### config.mk
export PLATFORM = ihp-sg13g2
export DESIGN_NAME = vt_sensor_spi_sequencer
export DESIGN_NICKNAME = d
export VERILOG_FILES = /design/src/rtl/vtseq_pkg.sv /design/src/rtl/vtseq_spi_shifter.sv /design/src/rtl/vt_sensor_spi_sequencer.sv
export SDC_FILE = /design/constraint.sdc
export NUM_CORES = 1
export LEC_CHECK = 0
export BUFFER_PORTS_ARGS = -buffer_cell sg13g2_buf_4
export CORE_UTILIZATION = 44
export DETAILED_ROUTE_END_ITERATION = 16
export SLEW_MARGIN = 0
export SYNTH_ARGS = -nofsm -noshare
export SYNTH_HDL_FRONTEND = slang
export SYNTH_SLANG_ARGS = --single-unit
export TNS_END_PERCENT = 20
### constraint.sdc
create_clock -name clk -period 2.3 [get_ports clk]
set_clock_uncertainty 0.2 [all_clocks]
set_input_delay 0.46 -clock clk [delete_from_list [all_inputs] [get_ports clk]]
set_output_delay 0.46 -clock clk [all_outputs]
set_load 0.005 [all_outputs]
### src/rtl/vtseq_pkg.sv
`default_nettype none
// ============================================================================
// Module   : vtseq_pkg
// Purpose  : Shared types and constants for the VT-sensor SPI sequencer.
// Revision : 1.0
// ============================================================================
package vtseq_pkg;

    localparam int FRAME_BITS_DEFAULT = 64;

    // Command-word bit positions understood by the sensor top.
    localparam int CMD_WIN32_BIT = 59;
    localparam int CMD_R1_EN_BIT = 32;

    typedef enum logic [2:0] {
        ST_IDLE   = 3'd0,
        ST_SETUP  = 3'd1,
        ST_SHIFT  = 3'd2,
        ST_HOLD   = 3'd3,
        ST_GAP    = 3'd4,
        ST_FINISH = 3'd5
    } vtseq_state_e;

endpackage
`default_nettype wire

### src/rtl/vtseq_spi_shifter.sv
`default_nettype none
// ============================================================================
// Module   : vtseq_spi_shifter
// Purpose  : SCLK half-period timing, bit counting and MOSI/MISO shift registers.
// Revision : 1.0
// ============================================================================
module vtseq_spi_shifter
#(
    parameter int FRAME_BITS = 64,
    parameter int CLK_DIV    = 1
) (
    input  logic                  clk,
    input  logic                  rst,
    input  logic                  load,
    input  logic                  run,
    input  logic                  clear,
    input  logic [FRAME_BITS-1:0] load_word,
    input  logic                  miso,
    output logic                  sclk,
    output logic                  mosi,
    output logic                  last_edge,
    output logic [FRAME_BITS-1:0] rx_word
);

    localparam int BIT_W  = (FRAME_BITS > 1) ? $clog2(FRAME_BITS) : 1;
    localparam int HALF_W = (CLK_DIV > 1) ? $clog2(CLK_DIV) : 1;

    logic [HALF_W-1:0]     r_half_cnt;
    logic [BIT_W-1:0]      r_bit_cnt;
    logic [FRAME_BITS-1:0] r_tx;
    logic [FRAME_BITS-1:0] r_rx;
    logic                  r_sclk;
    logic                  w_half_end;
    logic                  w_last_bit;

    assign w_half_end = (r_half_cnt == HALF_W'(CLK_DIV - 1));
    assign w_last_bit = (r_bit_cnt == BIT_W'(FRAME_BITS - 1));
    assign last_edge  = run && r_sclk && w_half_end && w_last_bit;

    // MOSI is the top of the transmit register; clearing the register parks it low.
    assign mosi    = r_tx[FRAME_BITS-1];
    assign sclk    = r_sclk;
    assign rx_word = r_rx;

    always_ff @(posedge clk) begin
        if (rst || clear) begin
            r_half_cnt <= '0;
            r_bit_cnt  <= '0;
            r_tx       <= '0;
            r_rx       <= '0;
            r_sclk     <= 1'b0;
        end else if (load) begin
            r_half_cnt <= '0;
            r_bit_cnt  <= '0;
            r_tx       <= load_word;
            r_rx       <= '0;
            r_sclk     <= 1'b0;
        end else if (run) begin
            if (!w_half_end) begin
                r_half_cnt <= r_half_cnt + HALF_W'(1);
            end else begin
                r_half_cnt <= '0;
                if (!r_sclk) begin
                    r_sclk <= 1'b1;
                    r_rx   <= {r_rx[FRAME_BITS-2:0], miso};
                end else begin
                    r_sclk <= 1'b0;
                    if (w_last_bit) begin
                        r_tx <= '0;
                    end else begin
                        r_bit_cnt <= r_bit_cnt + BIT_W'(1);
                        r_tx      <= {r_tx[FRAME_BITS-2:0], 1'b0};
                    end
                end
            end
        end
    end

endmodule
`default_nettype wire

### src/rtl/vt_sensor_spi_sequencer.sv
`default_nettype none
// ============================================================================
// Module   : vt_sensor_spi_sequencer
// Purpose  : SPI master running N framed measurement sessions of the VT sensor
//            and returning each readback over valid/ready.
//            Optional macro VTSEQ_DUMMY_RO_EN adds the enable_dummy_ro output.
// Revision : 1.0
// ============================================================================
module vt_sensor_spi_sequencer
    import vtseq_pkg::*;
#(
    parameter int FRAME_BITS = FRAME_BITS_DEFAULT,
    parameter int CLK_DIV    = 1,
    parameter int SETUP_CYC  = 2,
    parameter int HOLD_CYC   = 1,
    parameter int GAP_CYC    = 15,
    parameter int SESS_W     = 4
) (
    input  logic                  clk,
    input  logic                  rst,
    input  logic                  start,
    input  logic [FRAME_BITS-1:0] cmd_word,
    input  logic [SESS_W-1:0]     n_sessions,
    input  logic                  abort,
    output logic                  busy,
    output logic                  done,
    output logic [SESS_W-1:0]     sess_idx,
    output logic                  spi_cs,
    output logic                  spi_clk,
    output logic                  spi_mosi,
    input  logic                  spi_miso,
    output logic [FRAME_BITS-1:0] rx_data,
    output logic                  rx_valid,
    input  logic                  rx_ready,
    output logic                  rx_overrun
`ifdef VTSEQ_DUMMY_RO_EN
    ,
    output logic                  enable_dummy_ro
`endif
);

    localparam int CNT_W = 16;

    vtseq_state_e          r_state;
    vtseq_state_e          w_next;
    logic [CNT_W-1:0]      r_cnt;
    logic [FRAME_BITS-1:0] r_cmd;
    logic [SESS_W-1:0]     r_n_sess;
    logic [SESS_W-1:0]     r_sess_idx;
    logic [FRAME_BITS-1:0] r_rx_data;
    logic                  r_rx_valid;
    logic                  r_overrun;

    logic                  w_accept;
    logic                  w_load;
    logic                  w_clear;
    logic                  w_frame_done;
    logic                  w_last_sess;
    logic                  w_shift_done;
    logic [FRAME_BITS-1:0] w_load_word;
    logic [FRAME_BITS-1:0] w_rx_word;
    logic                  w_busy;
    logic                  w_cs;
    logic                  w_done;

    assign w_accept     = (r_state == ST_IDLE) && start;
    assign w_load       = (r_state != ST_SETUP) && (w_next == ST_SETUP);
    assign w_clear      = abort && (r_state != ST_IDLE);
    assign w_last_sess  = (r_sess_idx == r_n_sess - SESS_W'(1));
    assign w_frame_done = (r_state == ST_HOLD) && (r_cnt == CNT_W'(HOLD_CYC - 1)) && !abort;
    assign w_load_word  = (r_state == ST_IDLE) ? cmd_word : r_cmd;

    vtseq_spi_shifter #(
        .FRAME_BITS (FRAME_BITS),
        .CLK_DIV    (CLK_DIV)
    ) u_shifter (
        .clk       (clk),
        .rst       (rst),
        .load      (w_load),
        .run       (r_state == ST_SHIFT),
        .clear     (w_clear),
        .load_word (w_load_word),
        .miso      (spi_miso),
        .sclk      (spi_clk),
        .mosi      (spi_mosi),
        .last_edge (w_shift_done),
        .rx_word   (w_rx_word)
    );

    // State register; r_cnt times the current state and restarts on every transition.
    always_ff @(posedge clk) begin
        if (rst) begin
            r_state <= ST_IDLE;
            r_cnt   <= '0;
        end else begin
            r_state <= w_next;
            r_cnt   <= (w_next != r_state) ? '0 : r_cnt + CNT_W'(1);
        end
    end

    always_comb begin
        w_next = r_state;
        case (r_state)
            ST_IDLE: begin
                if (start) begin
                    w_next = (n_sessions == '0) ? ST_FINISH : ST_SETUP;
                end
            end
            ST_SETUP: begin
                if (r_cnt == CNT_W'(SETUP_CYC - 1)) begin
                    w_next = ST_SHIFT;
                end
            end
            ST_SHIFT: begin
                if (w_shift_done) begin
                    w_next = ST_HOLD;
                end
            end
            ST_HOLD: begin
                if (r_cnt == CNT_W'(HOLD_CYC - 1)) begin
                    w_next = w_last_sess ? ST_FINISH : ST_GAP;
                end
            end
            ST_GAP: begin
                if (r_cnt == CNT_W'(GAP_CYC - 1)) begin
                    w_next = ST_SETUP;
                end
            end
            ST_FINISH: w_next = ST_IDLE;
            default:   w_next = ST_IDLE;
        endcase
        if (abort && (r_state != ST_IDLE)) begin
            w_next = ST_IDLE;
        end
    end

    always_comb begin
        w_busy = 1'b1;
        w_cs   = 1'b1;
        w_done = 1'b0;
        case (r_state)
            ST_IDLE:                     w_busy = 1'b0;
            ST_SETUP, ST_SHIFT, ST_HOLD: w_cs   = 1'b0;
            ST_FINISH: begin
                w_busy = 1'b0;
                w_done = 1'b1;
            end
            default: ;
        endcase
    end

    assign busy   = w_busy;
    assign done   = w_done;
    assign spi_cs = w_cs;

    // A frame landing on an accept cycle replaces the accepted word without an overrun.
    always_ff @(posedge clk) begin
        if (rst) begin
            r_cmd      <= '0;
            r_n_sess   <= '0;
            r_sess_idx <= '0;
            r_rx_data  <= '0;
            r_rx_valid <= 1'b0;
            r_overrun  <= 1'b0;
        end else begin
            if (w_accept) begin
                r_cmd      <= cmd_word;
                r_n_sess   <= n_sessions;
                r_sess_idx <= '0;
                r_overrun  <= 1'b0;
            end else if ((r_state == ST_GAP) && (w_next == ST_SETUP)) begin
                r_sess_idx <= r_sess_idx + SESS_W'(1);
            end
            if (w_frame_done) begin
                r_rx_data  <= w_rx_word;
                r_rx_valid <= 1'b1;
                if (r_rx_valid && !rx_ready) begin
                    r_overrun <= 1'b1;
                end
            end else if (r_rx_valid && rx_ready) begin
                r_rx_valid <= 1'b0;
            end
        end
    end

    assign sess_idx   = r_sess_idx;
    assign rx_data    = r_rx_data;
    assign rx_valid   = r_rx_valid;
    assign rx_overrun = r_overrun;

`ifdef VTSEQ_DUMMY_RO_EN
    assign enable_dummy_ro = w_busy && w_cs;
`else
    // Dummy ring-oscillator load control is not built in this configuration.
`endif

endmodule
`default_nettype wire

Yosys cells after proc, flatten, opt, wreduce, memory -nomap -nowiden:

Index checks and enable logic that the tools add are counted.

* multiplexer cells: 25
* reduce and logical (&&, ||, !) cells: 30
* add/sub/neg operators: 5
* bitwise gates (word level): 3
* equal/unequal tests: 13

Operator list (count)
* 2-to-1 mux 64 bit: 6
* 2-to-1 mux 3 bit: 7
* adder 16 x 1 -> 16 bit (second input constant): 1
* equality test 16 x 1 -> 1 bit (second input constant): 1
* equality test 16 x 4 -> 1 bit (second input constant): 1
* logical NOT 16 bit: 1
* case mux 3 bit (5 select lines): 1
* logical AND 1 bit: 11
* 2-to-1 mux 1 bit: 11
* OR reduction 2 bit: 4
* adder 6 x 1 -> 6 bit (second input constant): 1
* equality test 3 x 1 -> 1 bit (second input constant): 2
* equality test 3 x 2 -> 1 bit (second input constant): 2
* equality test 3 bit (second input constant): 2
* equality test 6 bit (second input constant): 1
* AND reduction 3 bit: 2
* nonzero test 2 bit: 3
* adder 4 x 1 -> 4 bit (second input constant): 1
* equality test 4 bit: 1
* logical NOT 4 bit: 1
* AND reduction 4 bit: 1
* subtractor 4 x 1 -> 4 bit (second input constant): 1
* logical NOT 3 bit: 1
* != test 3 x 1 -> 1 bit (second input constant): 1
* other kinds (9): 12

* logic and storage cells: 89
* register bits: 293
* input bits: 74
* output and inout port bits: 75

Longest topological paths before layout:

Gate-level depths: netlist of run 1.

* depth in word-level cells: 11
* gate-level depth with buffers: 12
* mapped depth without buffers: 7

Modules after synthesis:

From an unflattened synthesis of run 1, not the netlist that was laid out.

* cells, all modules: 1506
* area total of the unflattened synthesis: 25723.9 um2

By module, submodules not included
* vt_sensor_spi_sequencer: sequential area each 7691.2 um2, times used 1, area an instance 14155.9 um2, cells an instance 820
* vtseq_spi_shifter: sequential area each 6613.5 um2, times used 1, area an instance 11568.0 um2, cells an instance 686

Worst setup path after synthesis of run 1:

Ideal clock, no wire load.

* path type: flip-flop to flip-flop
* start: reg r_cnt[10]
* end: reg u_shifter.r_tx[63]
* path buffers: 4
* data arrival time: 1.489 ns
* period minus slack after synthesis: 1.806 ns
* cell stages (with the launch flop): 12
* required time: 1.983 ns
* library setup time: 0.117 ns
* setup slack: 0.494 ns
* cell sequence: dfrbpq_1 > nor4_2 > and3_1 > buf_2 > nand4_1 > a21o_1 > buf_2 > and2_1 > a221oi_1 > buf_4 > buf_8 > a21o_1

* longest elaborated chain between the ends: 8
* elaborated cells on any way between the ends: 15
* those cells by class: eq/ne (4); mux (6); reduce/logical (5)

Ends and longest elaborated chain
* start, declared: RTL line vt_sensor_spi_sequencer.sv:46 `logic [CNT_W-1:0] r_cnt;`
* start signal, assigned: RTL line vt_sensor_spi_sequencer.sv:97 `r_cnt <= (w_next != r_state) ? '0 : r_cnt + CNT_W'(1);`
* equality test 16 x 4 -> 1 bit (tied with other cells): RTL line vt_sensor_spi_sequencer.sv:125 `if (r_cnt == CNT_W'(GAP_CYC - 1)) begin`
* 2-to-1 mux 3 bit, on equally long branches: RTL line vt_sensor_spi_sequencer.sv:125, vt_sensor_spi_sequencer.sv:110, vt_sensor_spi_sequencer.sv:120
* case mux 3 bit (5 select lines) (*): RTL line vt_sensor_spi_sequencer.sv:103 `case (r_state)`
* 2-to-1 mux 3 bit (*): RTL line vt_sensor_spi_sequencer.sv:132 `if (abort && (r_state != ST_IDLE)) begin`
* equality test 3 x 1 -> 1 bit (*): RTL line vt_sensor_spi_sequencer.sv:67 `assign w_load = (r_state != ST_SETUP) && (w_next == ST_SETUP);`
* logical AND 1 bit (*): RTL line vt_sensor_spi_sequencer.sv:67
* != test 2 x 1 -> 1 bit (no source line) or nonzero test 2 bit (tied branches)
* AND reduction 3 bit (no source line)
* end signal, assigned: RTL line vtseq_spi_shifter.sv:55 `r_tx <= load_word;`
* end signal, assigned: RTL line vtseq_spi_shifter.sv:72 `r_tx <= {r_tx[FRAME_BITS-2:0], 1'b0};`
* end, declared: RTL line vtseq_spi_shifter.sv:30 `logic [FRAME_BITS-1:0] r_tx;`

Mark *: on every way between the ends. The rest lies on a longest branch, timed or not.
A chain may end at the register's enable or synchronous reset.

Final worst setup path of run 1:

* start: reg r_cnt[10]
* end: reg u_shifter.r_tx[24]

The elaborated chain is that of the path after synthesis.

==> results of run 1 <==
-- cell usage in the layout, fill, tap and decap left out, types with 10 or more instances in the layout --
cell type	synthesis	layout
nand3_1	74	74
nor2_1	15	15
nand2_1	470	470
xor2_1	12	12
a21oi_1	206	206
o21ai_1	73	73
buf_1	88	160
buf_16	0	40
dfrbpq_1	292	292
inv_1	10	10
mux2_1	66	66
tiehi	1	292
xnor2_1	15	15
a21o_1	65	65
nor3_1	19	19
nor2b_1	11	11
buf_4	13	153
buf_2	18	21
nor3_2	13	13
buf_8	8	13
-- worst paths after layout --
path                                             from                         endpoint  slack (ns)
worst max-delay path             r_cnt[10]$_SDFF_PP0_  u_shifter.r_tx[24]$_SDFFE_PP0P_        0.15
worst min-delay path            r_cmd[2]$_SDFFE_PP0P_            r_cmd[2]$_SDFFE_PP0P_         0.1
worst max register to register   r_cnt[10]$_SDFF_PP0_  u_shifter.r_tx[24]$_SDFFE_PP0P_        0.15
worst min register to register  r_cmd[2]$_SDFFE_PP0P_            r_cmd[2]$_SDFFE_PP0P_         0.1
-- per-layer routing --
metal,share of wire (%),up-vias,track usage (%)
Metal5,0.017,-,0
Metal4,2.4,2,0.175
Metal3,45,134,13.1
Metal2,53,4984,19.7
Metal1,-,6125,-
-- where the power goes --
group	total [W]	switching [W]	internal, W
Sequential	0.00742	0.000109	0.00731
Combinational	0.00147	0.000838	0.000633
Clock	0.00430	0.00149	0.00281
-- through the flow --
step / instance area (sq um) / TNS [ns]
final: 32300 / 0
after detailed placement: 30300 / 0
after CTS: 32300 / 0
after global routing: 32300 / -0.00280
after floorplan: 27800 / 0
after global placement: 30300 / 0
-- layout make-up --
class | instances | area (sq um) | area share (%)
Clock buffer | 49 | 2030 | 6.27
Clock inverter | 1 | 10.9 | 0.0337
Inverter | 10 | 54.4 | 0.168
Multi-Input combinational cell | 1083 | 10100 | 31.4
Sequential cell | 292 | 14300 | 44.2
Tie cell | 292 | 2120 | 6.55
Timing Repair Buffer | 338 | 3670 | 11.3
-- sequential cells by signal, summed over array words and instances, names as in the netlist --
register / count
r_state: 3
u_shifter.r_tx: 64
rx_overrun: 1
rx_data: 64
r_cnt: 16
sess_idx: 4
u_shifter.sclk: 1
r_n_sess: 4
rx_valid: 1
u_shifter.r_bit_cnt: 6
u_shifter.rx_word: 64
r_cmd: 64
-- worst register-to-register path, stage delays in order (launching register included) --
cell,delay [ns]
dfrbpq_1,0.21
nor4_2,0.23
nand3_1,0.23
o21ai_1,0.14
a21o_1,0.17
buf_2,0.13
buf_1,0.19
buf_1,0.21
nand3_1,0.12
o21ai_1,0.11
a21o_1,0.09
-- cells by family after synthesis --
| logic type | share of synthesized area (%) |
|---|---|
| compound gates | 13.3 |
| mux | 4.66 |
| other cells | 0.0282 |
| xor+xnor | 1.53 |
| buf+inv | 4.80 |
| simple gates | 20.1 |
| flops | 55.7 |
==> flow_summary.json, run 1 <==
{
  "status": "finished, final reports clean",
  "initial_core_util_pct": 44.8,
  "first_pass_iters": 5,
  "num_vias": 11200,
  "crit_slowest_cell": "nor4_2",
  "ir_worst_vdd_mv": 7.58,
  "yosysUniqueCellTypes": 31,
  "synth_top_area_share_pct": 55.7,
  "num_rows": 63,
  "avgSynthCellArea_sq_um": 17.0,
  "final.min_clock_period_ns": 2.15,
  "post_cts_resized": 0,
  "final_nets": 2137,
  "finalHoldViolCount": 0,
  "rr_worst_depth": 10,
  "cts_buffers": 46,
  "cts-htree-levels": 3,
  "antenna_found_initial": 0,
  "wl_metal3_mm": 21.1,
  "cp_max_fo": 8,
  "drive_above_1_share_pct": 11.9,
  "critPathArrivalTime_ns": 2.14,
  "drc": 0,
  "cts_hold_buffers": 0,
  "gp_congestion": 0.493,
  "grt_pass1_vias": 11800,
  "worstSetupPathType": "register to register",
  "fin_crit_sh_pct": 93.5,
  "slowest_delay_ns": 0.23,
  "dp_cells": 2015,
  "endpoint_kind": "register",
  "wl_metal4_mm": 1.14,
  "setup_viol": 0,
  "p_per_area_mw_per_mm2": 408,
  "cts.clk_slew.worst_paths_ns": 0.03,
  "cp-start-kind": "register",
  "hpwl_mm": 37.1,
  "viasPerCell": 5.45,
  "cp_data_required_time_ns": 2.29,
  "grt_setup_unrepaired": "yes",
  "drtIter0Drc": 552,
  "synth_top_cells_by_count": "nand2_1, dfrbpq_1, a21oi_1",
  "hold_depth": 2,
  "critPathBufInv": 3,
  "fin_util_pct": 56.3,
  "fin_ws_ns": 0.149,
  "dp_slack_ns": 0.106,
  "wl_mm": 47.2,
  "nWellTaps": 0,
  "area_growth_syn_to_layout_pct": 25.8,
  "wl_per_cell_microns": 22.9,
  "cap_violations": 0,
  "crit_chain": "nor4_2, nand3_1, o21ai_1, a21o_1, buf_2, buf_1, buf_1, nand3_1, o21ai_1, a21o_1",
  "syn_inst": 1513,
  "pin_count": 149,
  "leakage_nw": 1750,
  "drt-metal2-wl_mm": 25.0,
  "ys_seq_area_share_pct": 55.7,
  "fmax_mhz": 465,
  "cts_tree": "built",
  "clk-insertion-delay-late_ns": 0.31,
  "root_buffer": "buf_8",
  "dieWidth_microns": 277,
  "grt_pass1_wl_mm": 75.3,
  "ant_nets": 0,
  "n_antenna_cell": 0,
  "timing.hold.ws_ns": 0.0958,
  "synth.cell_area_sq_mm": 0.0257,
  "cts.sinks": 292,
  "fp.dieH_microns": 277,
  "totalPowerFinal_w": 0.0132,
  "track_usage_pct": 8.07,
  "synthFlopType": "dfrbpq_1",
  "cts_buffer_depth": 3,
  "crit_cells": 10,
  "worst-slew-pin-transition_ns": 0.399,
  "placement.io_buffers": 148,
  "drv_slew": 0,
  "grt_max_degree": 9,
  "ys_ff_latch": 292,
  "die_area_sq_mm": 0.0765,
  "ys_warn_count": 1,
  "crit_family": "simple AND/OR/NAND/NOR gates",
  "nFillCells": 3084,
  "post_cts.repair.setup_buffers": 0,
  "yosys-top-cells-area": "dfrbpq_1, nand2_1, a21oi_1, mux2_1, a21o_1",
  "worstHoldPathType": "register to register",
  "yosysMostFrequentCell": "nand2_1",
  "grt_overflow": 0,
  "synth_area_leader_cell": "dfrbpq_1",
  "coreArea_sq_mm": 0.0574,
  "slew_headroom_pct": 84.1,
  "drv_fanout": 0,
  "finalNonFillerCells": 2065
}
Power figures use the tool's default switching activity.
==> run 2: changes to the inputs <==
- CORE_ASPECT_RATIO: default -> 1.2
- clock period: 2.3 -> 2.2 ns (I/O delays scaled with it)
==> run 2 against run 1 <==
Net effect:
- global-route usage is 0.17 points higher
- cell area is 1.0% higher
- setup slack better by 0.024 ns
- sequential share of layout area is 0.44 points lower
- largest power group unchanged
==> flow_summary.json, run 2 (same netlist as run 1, synthesis figures left out) <==
{
  "die_area_sq_mm": 0.0766,
  "drc": 0,
  "worst-slew-pin-transition_ns": 0.324,
  "place_area_sq_mm": 0.0306,
  "grt_pass1_wl_mm": 76.4,
  "rr_worst_depth": 10,
  "p_per_area_mw_per_mm2": 426,
  "ant_nets": 0,
  "first_pass_iters": 5,
  "cap_violations": 0,
  "n_antenna_cell": 0,
  "worstHoldPathType": "register to register",
  "placement.io_buffers": 148,
  "grt_overflow": 0,
  "gp_congestion": 0.495,
  "wl_per_cell_microns": 23.1,
  "mostFrequentLayoutCells": "nand2_1, dfrbpq_1, tiehi, a21oi_1, buf_4",
  "cts-htree-levels": 3,
  "hold_depth": 2,
  "status": "finished, final reports clean",
  "crit_slowest_cell": "a21o_2",
  "slowest_delay_ns": 0.23,
  "drtIter0Drc": 447,
  "post_cts.repair.setup_buffers": 0,
  "clk-insertion-delay-late_ns": 0.31,
  "antenna_found_initial": 0,
  "crit_chain": "nor4_2, and3_1, nand4_1, a21o_2, and2_1, a221oi_1, buf_4, buf_8, buf_2, a21o_1",
  "drive_above_1_share_pct": 13.1,
  "slew_headroom_pct": 87.1,
  "cp_data_required_time_ns": 2.18,
  "drv_fanout": 0,
  "cts_tree": "built",
  "timing.hold.ws_ns": 0.0942,
  "cp-start-kind": "register",
  "critPathBufInv": 3,
  "leakage_nw": 1740,
  "crit_cells": 10,
  "num_vias": 11300,
  "dieWidth_microns": 256,
  "endpoint_kind": "register",
  "viasPerCell": 5.45,
  "grt_max_degree": 9,
  "root_buffer": "buf_8",
  "fin_area_sq_mm": 0.0327,
  "cts_buffers": 46,
  "final_nets": 2147,
  "fmax_mhz": 493,
  "final.min_clock_period_ns": 2.03,
  "area_growth_syn_to_layout_pct": 27.1,
  "nFillCells": 3088,
  "crit_family": "simple AND/OR/NAND/NOR gates",
  "wl_mm": 47.9,
  "critPathArrivalTime_ns": 2.01,
  "finalHoldViolCount": 0,
  "fin_crit_sh_pct": 92.1,
  "drv_slew": 0,
  "initial_core_util_pct": 44.7,
  "ir_worst_vdd_mv": 10.2,
  "cts_buffer_depth": 3,
  "final_common_cell": "nand2_1",
  "pin_count": 149,
  "worstSetupPathType": "register to register",
  "cts.sinks": 292,
  "setup_viol": 0,
  "cp_max_fo": 8,
  "cts.clk_slew.worst_paths_ns": 0.03,
  "nWellTaps": 0,
  "track_usage_pct": 8.24,
  "fp.dieH_microns": 300,
  "hpwl_mm": 37.8,
  "coreArea_sq_mm": 0.0575,
  "grt_setup_unrepaired": "no",
  "grt_pass1_vias": 11800,
  "num_rows": 69
}
## run 2: worst paths after layout
check / start / endpoint / slack [ns]
hold / removal: r_cmd[58]$_SDFFE_PP0P_ / r_cmd[58]$_SDFFE_PP0P_ / 0.09
hold reg to reg: r_cmd[58]$_SDFFE_PP0P_ / r_cmd[58]$_SDFFE_PP0P_ / 0.09
setup reg to reg: r_cnt[14]$_SDFF_PP0_ / u_shifter.r_tx[34]$_SDFFE_PP0P_ / 0.17
setup / recovery: r_cnt[14]$_SDFF_PP0_ / u_shifter.r_tx[34]$_SDFFE_PP0P_ / 0.17
## run 2: timing repair
item,CTS,global route
setup endpoints to repair,0,25
gates resized for setup,0,5
hold buffers,0,0
## run 2: through the flow
| stage | std cells | util, % | setup TNS [ns] | total power, W | worst slack, ns |
|---|---|---|---|---|---|
| 5_1_grt | 2075 | 56.8 | 0 | 0.0144 | 0.0173 |
| 6_report | 2075 | 56.8 | 0 | 0.0139 | 0.173 |
| 2_1_floorplan | 1804 | - | 0 | 0.00892 | 0.394 |
| 3_5_place_dp | 2025 | 53.3 | -0.823 | 0.00947 | -0.0275 |
| 4_1_cts | 2075 | 56.8 | 0 | 0.0140 | 0.111 |
| 3_3_place_gp | 2025 | 53.3 | -1.45 | 0.00944 | -0.0370 |
## run 2: worst min-delay path: stages, from the launching register on
cell,delay (ns)
dfrbpq_1,0.17
nand2_1,0.03
a21oi_1,0.05
## run 2: layer usage
metal   track usage [%]  wire [microns]  up-vias
Metal3             13.1           21000      157
Metal1                -               -     6143
Metal5                0               0        -
Metal2             20.5           25900     5010
Metal4           0.0902            1080        0
## run 2: cell type report
class	instances	area, sq um	share of cell area [%]
clock buffer	49	2030	6.21
tie	292	2120	6.49
clock inverter	1	10.9	0.0333
timing repair buffer	348	3990	12.2
sequential	292	14300	43.8
inverter	10	54.4	0.167
multi-input combinational	1083	10200	31.1
## run 2: power breakdown
part,switching [W],internal (W)
registers,0.000116,0.00764
logic,0.000901,0.000764
clock network,0.00155,0.00294
==> run 3: changes to the inputs <==
- clock period: 2.2 -> 2.55 ns (I/O delays scaled with it)
==> run 3 against run 2 <==
Net effect:
- first-iteration DRC count rose by 11%
- routed wire length fell by 1.1%
- register-to-register slack improved by 0.17 ns
- die area did not move
- power fell by 14%
- cell count fell by 0.58%
==> flow_summary.json, run 3 (same netlist as run 1, synthesis figures left out) <==
{
  "nWellTaps": 0,
  "ir_worst_vdd_mv": 16.5,
  "finalNonFillerCells": 2063,
  "cap_violations": 0,
  "drive_above_1_share_pct": 11.8,
  "ant_nets": 0,
  "post_cts_resized": 0,
  "drc": 0,
  "nFillCells": 3128,
  "top_usage_layer": "Metal2",
  "grt_pass1_vias": 11800,
  "worst-slew-pin-transition_ns": 0.432,
  "wl_mm": 47.4,
  "cts.clk_slew.worst_paths_ns": 0.03,
  "finalHoldViolCount": 0,
  "dp_cells": 2013,
  "cts-htree-levels": 3,
  "n_antenna_cell": 0,
  "grt_setup_unrepaired": "no",
  "area_growth_syn_to_layout_pct": 25.6,
  "multiInputGateArea_sq_mm": 0.0101,
  "grt_overflow": 0,
  "regArea_sq_mm": 0.0143,
  "grtUsagemetal2_pct": 20.8,
  "cp_max_fo": 8,
  "grt_use_metal3_pct": 12.8,
  "gp_congestion": 0.491,
  "timing.hold.ws_ns": 0.0912,
  "die_area_sq_mm": 0.0766,
  "cts_buffer_depth": 3,
  "fp.dieH_microns": 300,
  "cts_tree": "built",
  "fin_crit_sh_pct": 86.7,
  "final_common_cell": "nand2_1",
  "cts.sinks": 292,
  "clk-insertion-delay-late_ns": 0.31,
  "drtIter0Drc": 496,
  "status": "finished, final reports clean",
  "dieWidth_microns": 256,
  "viasPerCell": 5.50,
  "setup_viol": 0,
  "dp_slack_ns": 0.0453,
  "num_vias": 11300,
  "tns_ns": 0,
  "wl_per_cell_microns": 23.0,
  "worstHoldPathType": "register to register",
  "initial_core_util_pct": 44.7,
  "fin_ws_ns": 0.339,
  "p_per_area_mw_per_mm2": 369,
  "track_usage_pct": 8.22,
  "coreArea_sq_mm": 0.0575,
  "final.min_clock_period_ns": 2.21,
  "fmax_mhz": 452,
  "leakage_nw": 1750,
  "cts_hold_buffers": 0,
  "cp-start-kind": "register",
  "first_pass_iters": 4,
  "grt_pass1_wl_mm": 76.2,
  "cts_buffers": 46,
  "cp_data_required_time_ns": 2.54,
  "metal4_usage_pct": 0,
  "final_nets": 2135,
  "placement.io_buffers": 148,
  "drv_fanout": 0,
  "critPathArrivalTime_ns": 2.20,
  "pin_count": 149,
  "post_cts.repair.setup_buffers": 0,
  "num_rows": 69,
  "mostFrequentLayoutCells": "nand2_1, dfrbpq_1, tiehi, a21oi_1, buf_1",
  "totalPowerFinal_w": 0.0119,
  "antenna_found_initial": 0,
  "endpoint_kind": "register",
  "drv_slew": 0,
  "root_buffer": "buf_8",
  "hpwl_mm": 37.4,
  "worstSetupPathType": "register to register",
  "slew_headroom_pct": 82.8,
  "grt_max_degree": 9
}
==> run 3: changes by cell type in the layout (fill, tap and decap cells not counted) <==
cell and change:
a21o_1 +1, buf_1 +14, a21o_2 -1, buf_8 -12, buf_4 -13, buf_2 -1
==> run 3: layout make-up <==
type,instances,share of cell area [%]
clock inverters,1,0.0337
flip-flops and latches,292,44.3
tie cells,292,6.57
multi-input cells,1083,31.4
repair buffers,336,11.2
clock buffers,49,6.28
inverters,10,0.169
==> run 3: metal layers <==
| layer | wire, microns | share of wire (%) |
|---|---|---|
| Metal2 | 25900 | 55 |
| Metal3 | 20700 | 44 |
| Metal4 | 737 | 1.6 |
| Metal5 | 10 | 0.021 |
==> run 3: through the flow <==
step           util, %  instance area, sq um
3_5_place_dp      52.6                 30200
2_1_floorplan        -                 27800
6_report          56.2                 32300
3_3_place_gp      52.6                 30200
4_1_cts           56.2                 32300
5_1_grt           56.2                 32300
==> run 3: power by group <==
part / total, W / switching (W) / internal (W)
Combinational: 0.00133 / 0.000762 / 0.000569
Sequential: 0.00669 / 0.0000987 / 0.00659
Clock: 0.00388 / 0.00134 / 0.00253
Total: 0.0119 / 0.00220 / 0.00969
==> run 3: final timing paths <==
| kind | from | endpoint | slack [ns] | cells after the start |
|---|---|---|---|---|
| max | r_state[0]$_SDFF_PP0_ | u_shifter.r_tx[59]$_SDFFE_PP0P_ | 0.34 | 10 |
| min reg2reg | u_shifter.rx_word[63]$_SDFFE_PP0P_ | rx_data[63]$_SDFFE_PP0P_ | 0.09 | 2 |
| max reg2reg | r_state[0]$_SDFF_PP0_ | u_shifter.r_tx[59]$_SDFFE_PP0P_ | 0.34 | 10 |
| min | u_shifter.rx_word[63]$_SDFFE_PP0P_ | rx_data[63]$_SDFFE_PP0P_ | 0.09 | 2 |
==> run 3: worst max-delay path, stage by stage (launching register included) <==
cell	delay (ns)
dfrbpq_1	0.23
buf_1	0.15
nor2b_1	0.10
nor2b_1	0.12
a21oi_1	0.11
nand3_1	0.13
o21ai_1	0.37
buf_1	0.23
buf_1	0.21
o21ai_1	0.12
a21o_1	0.12
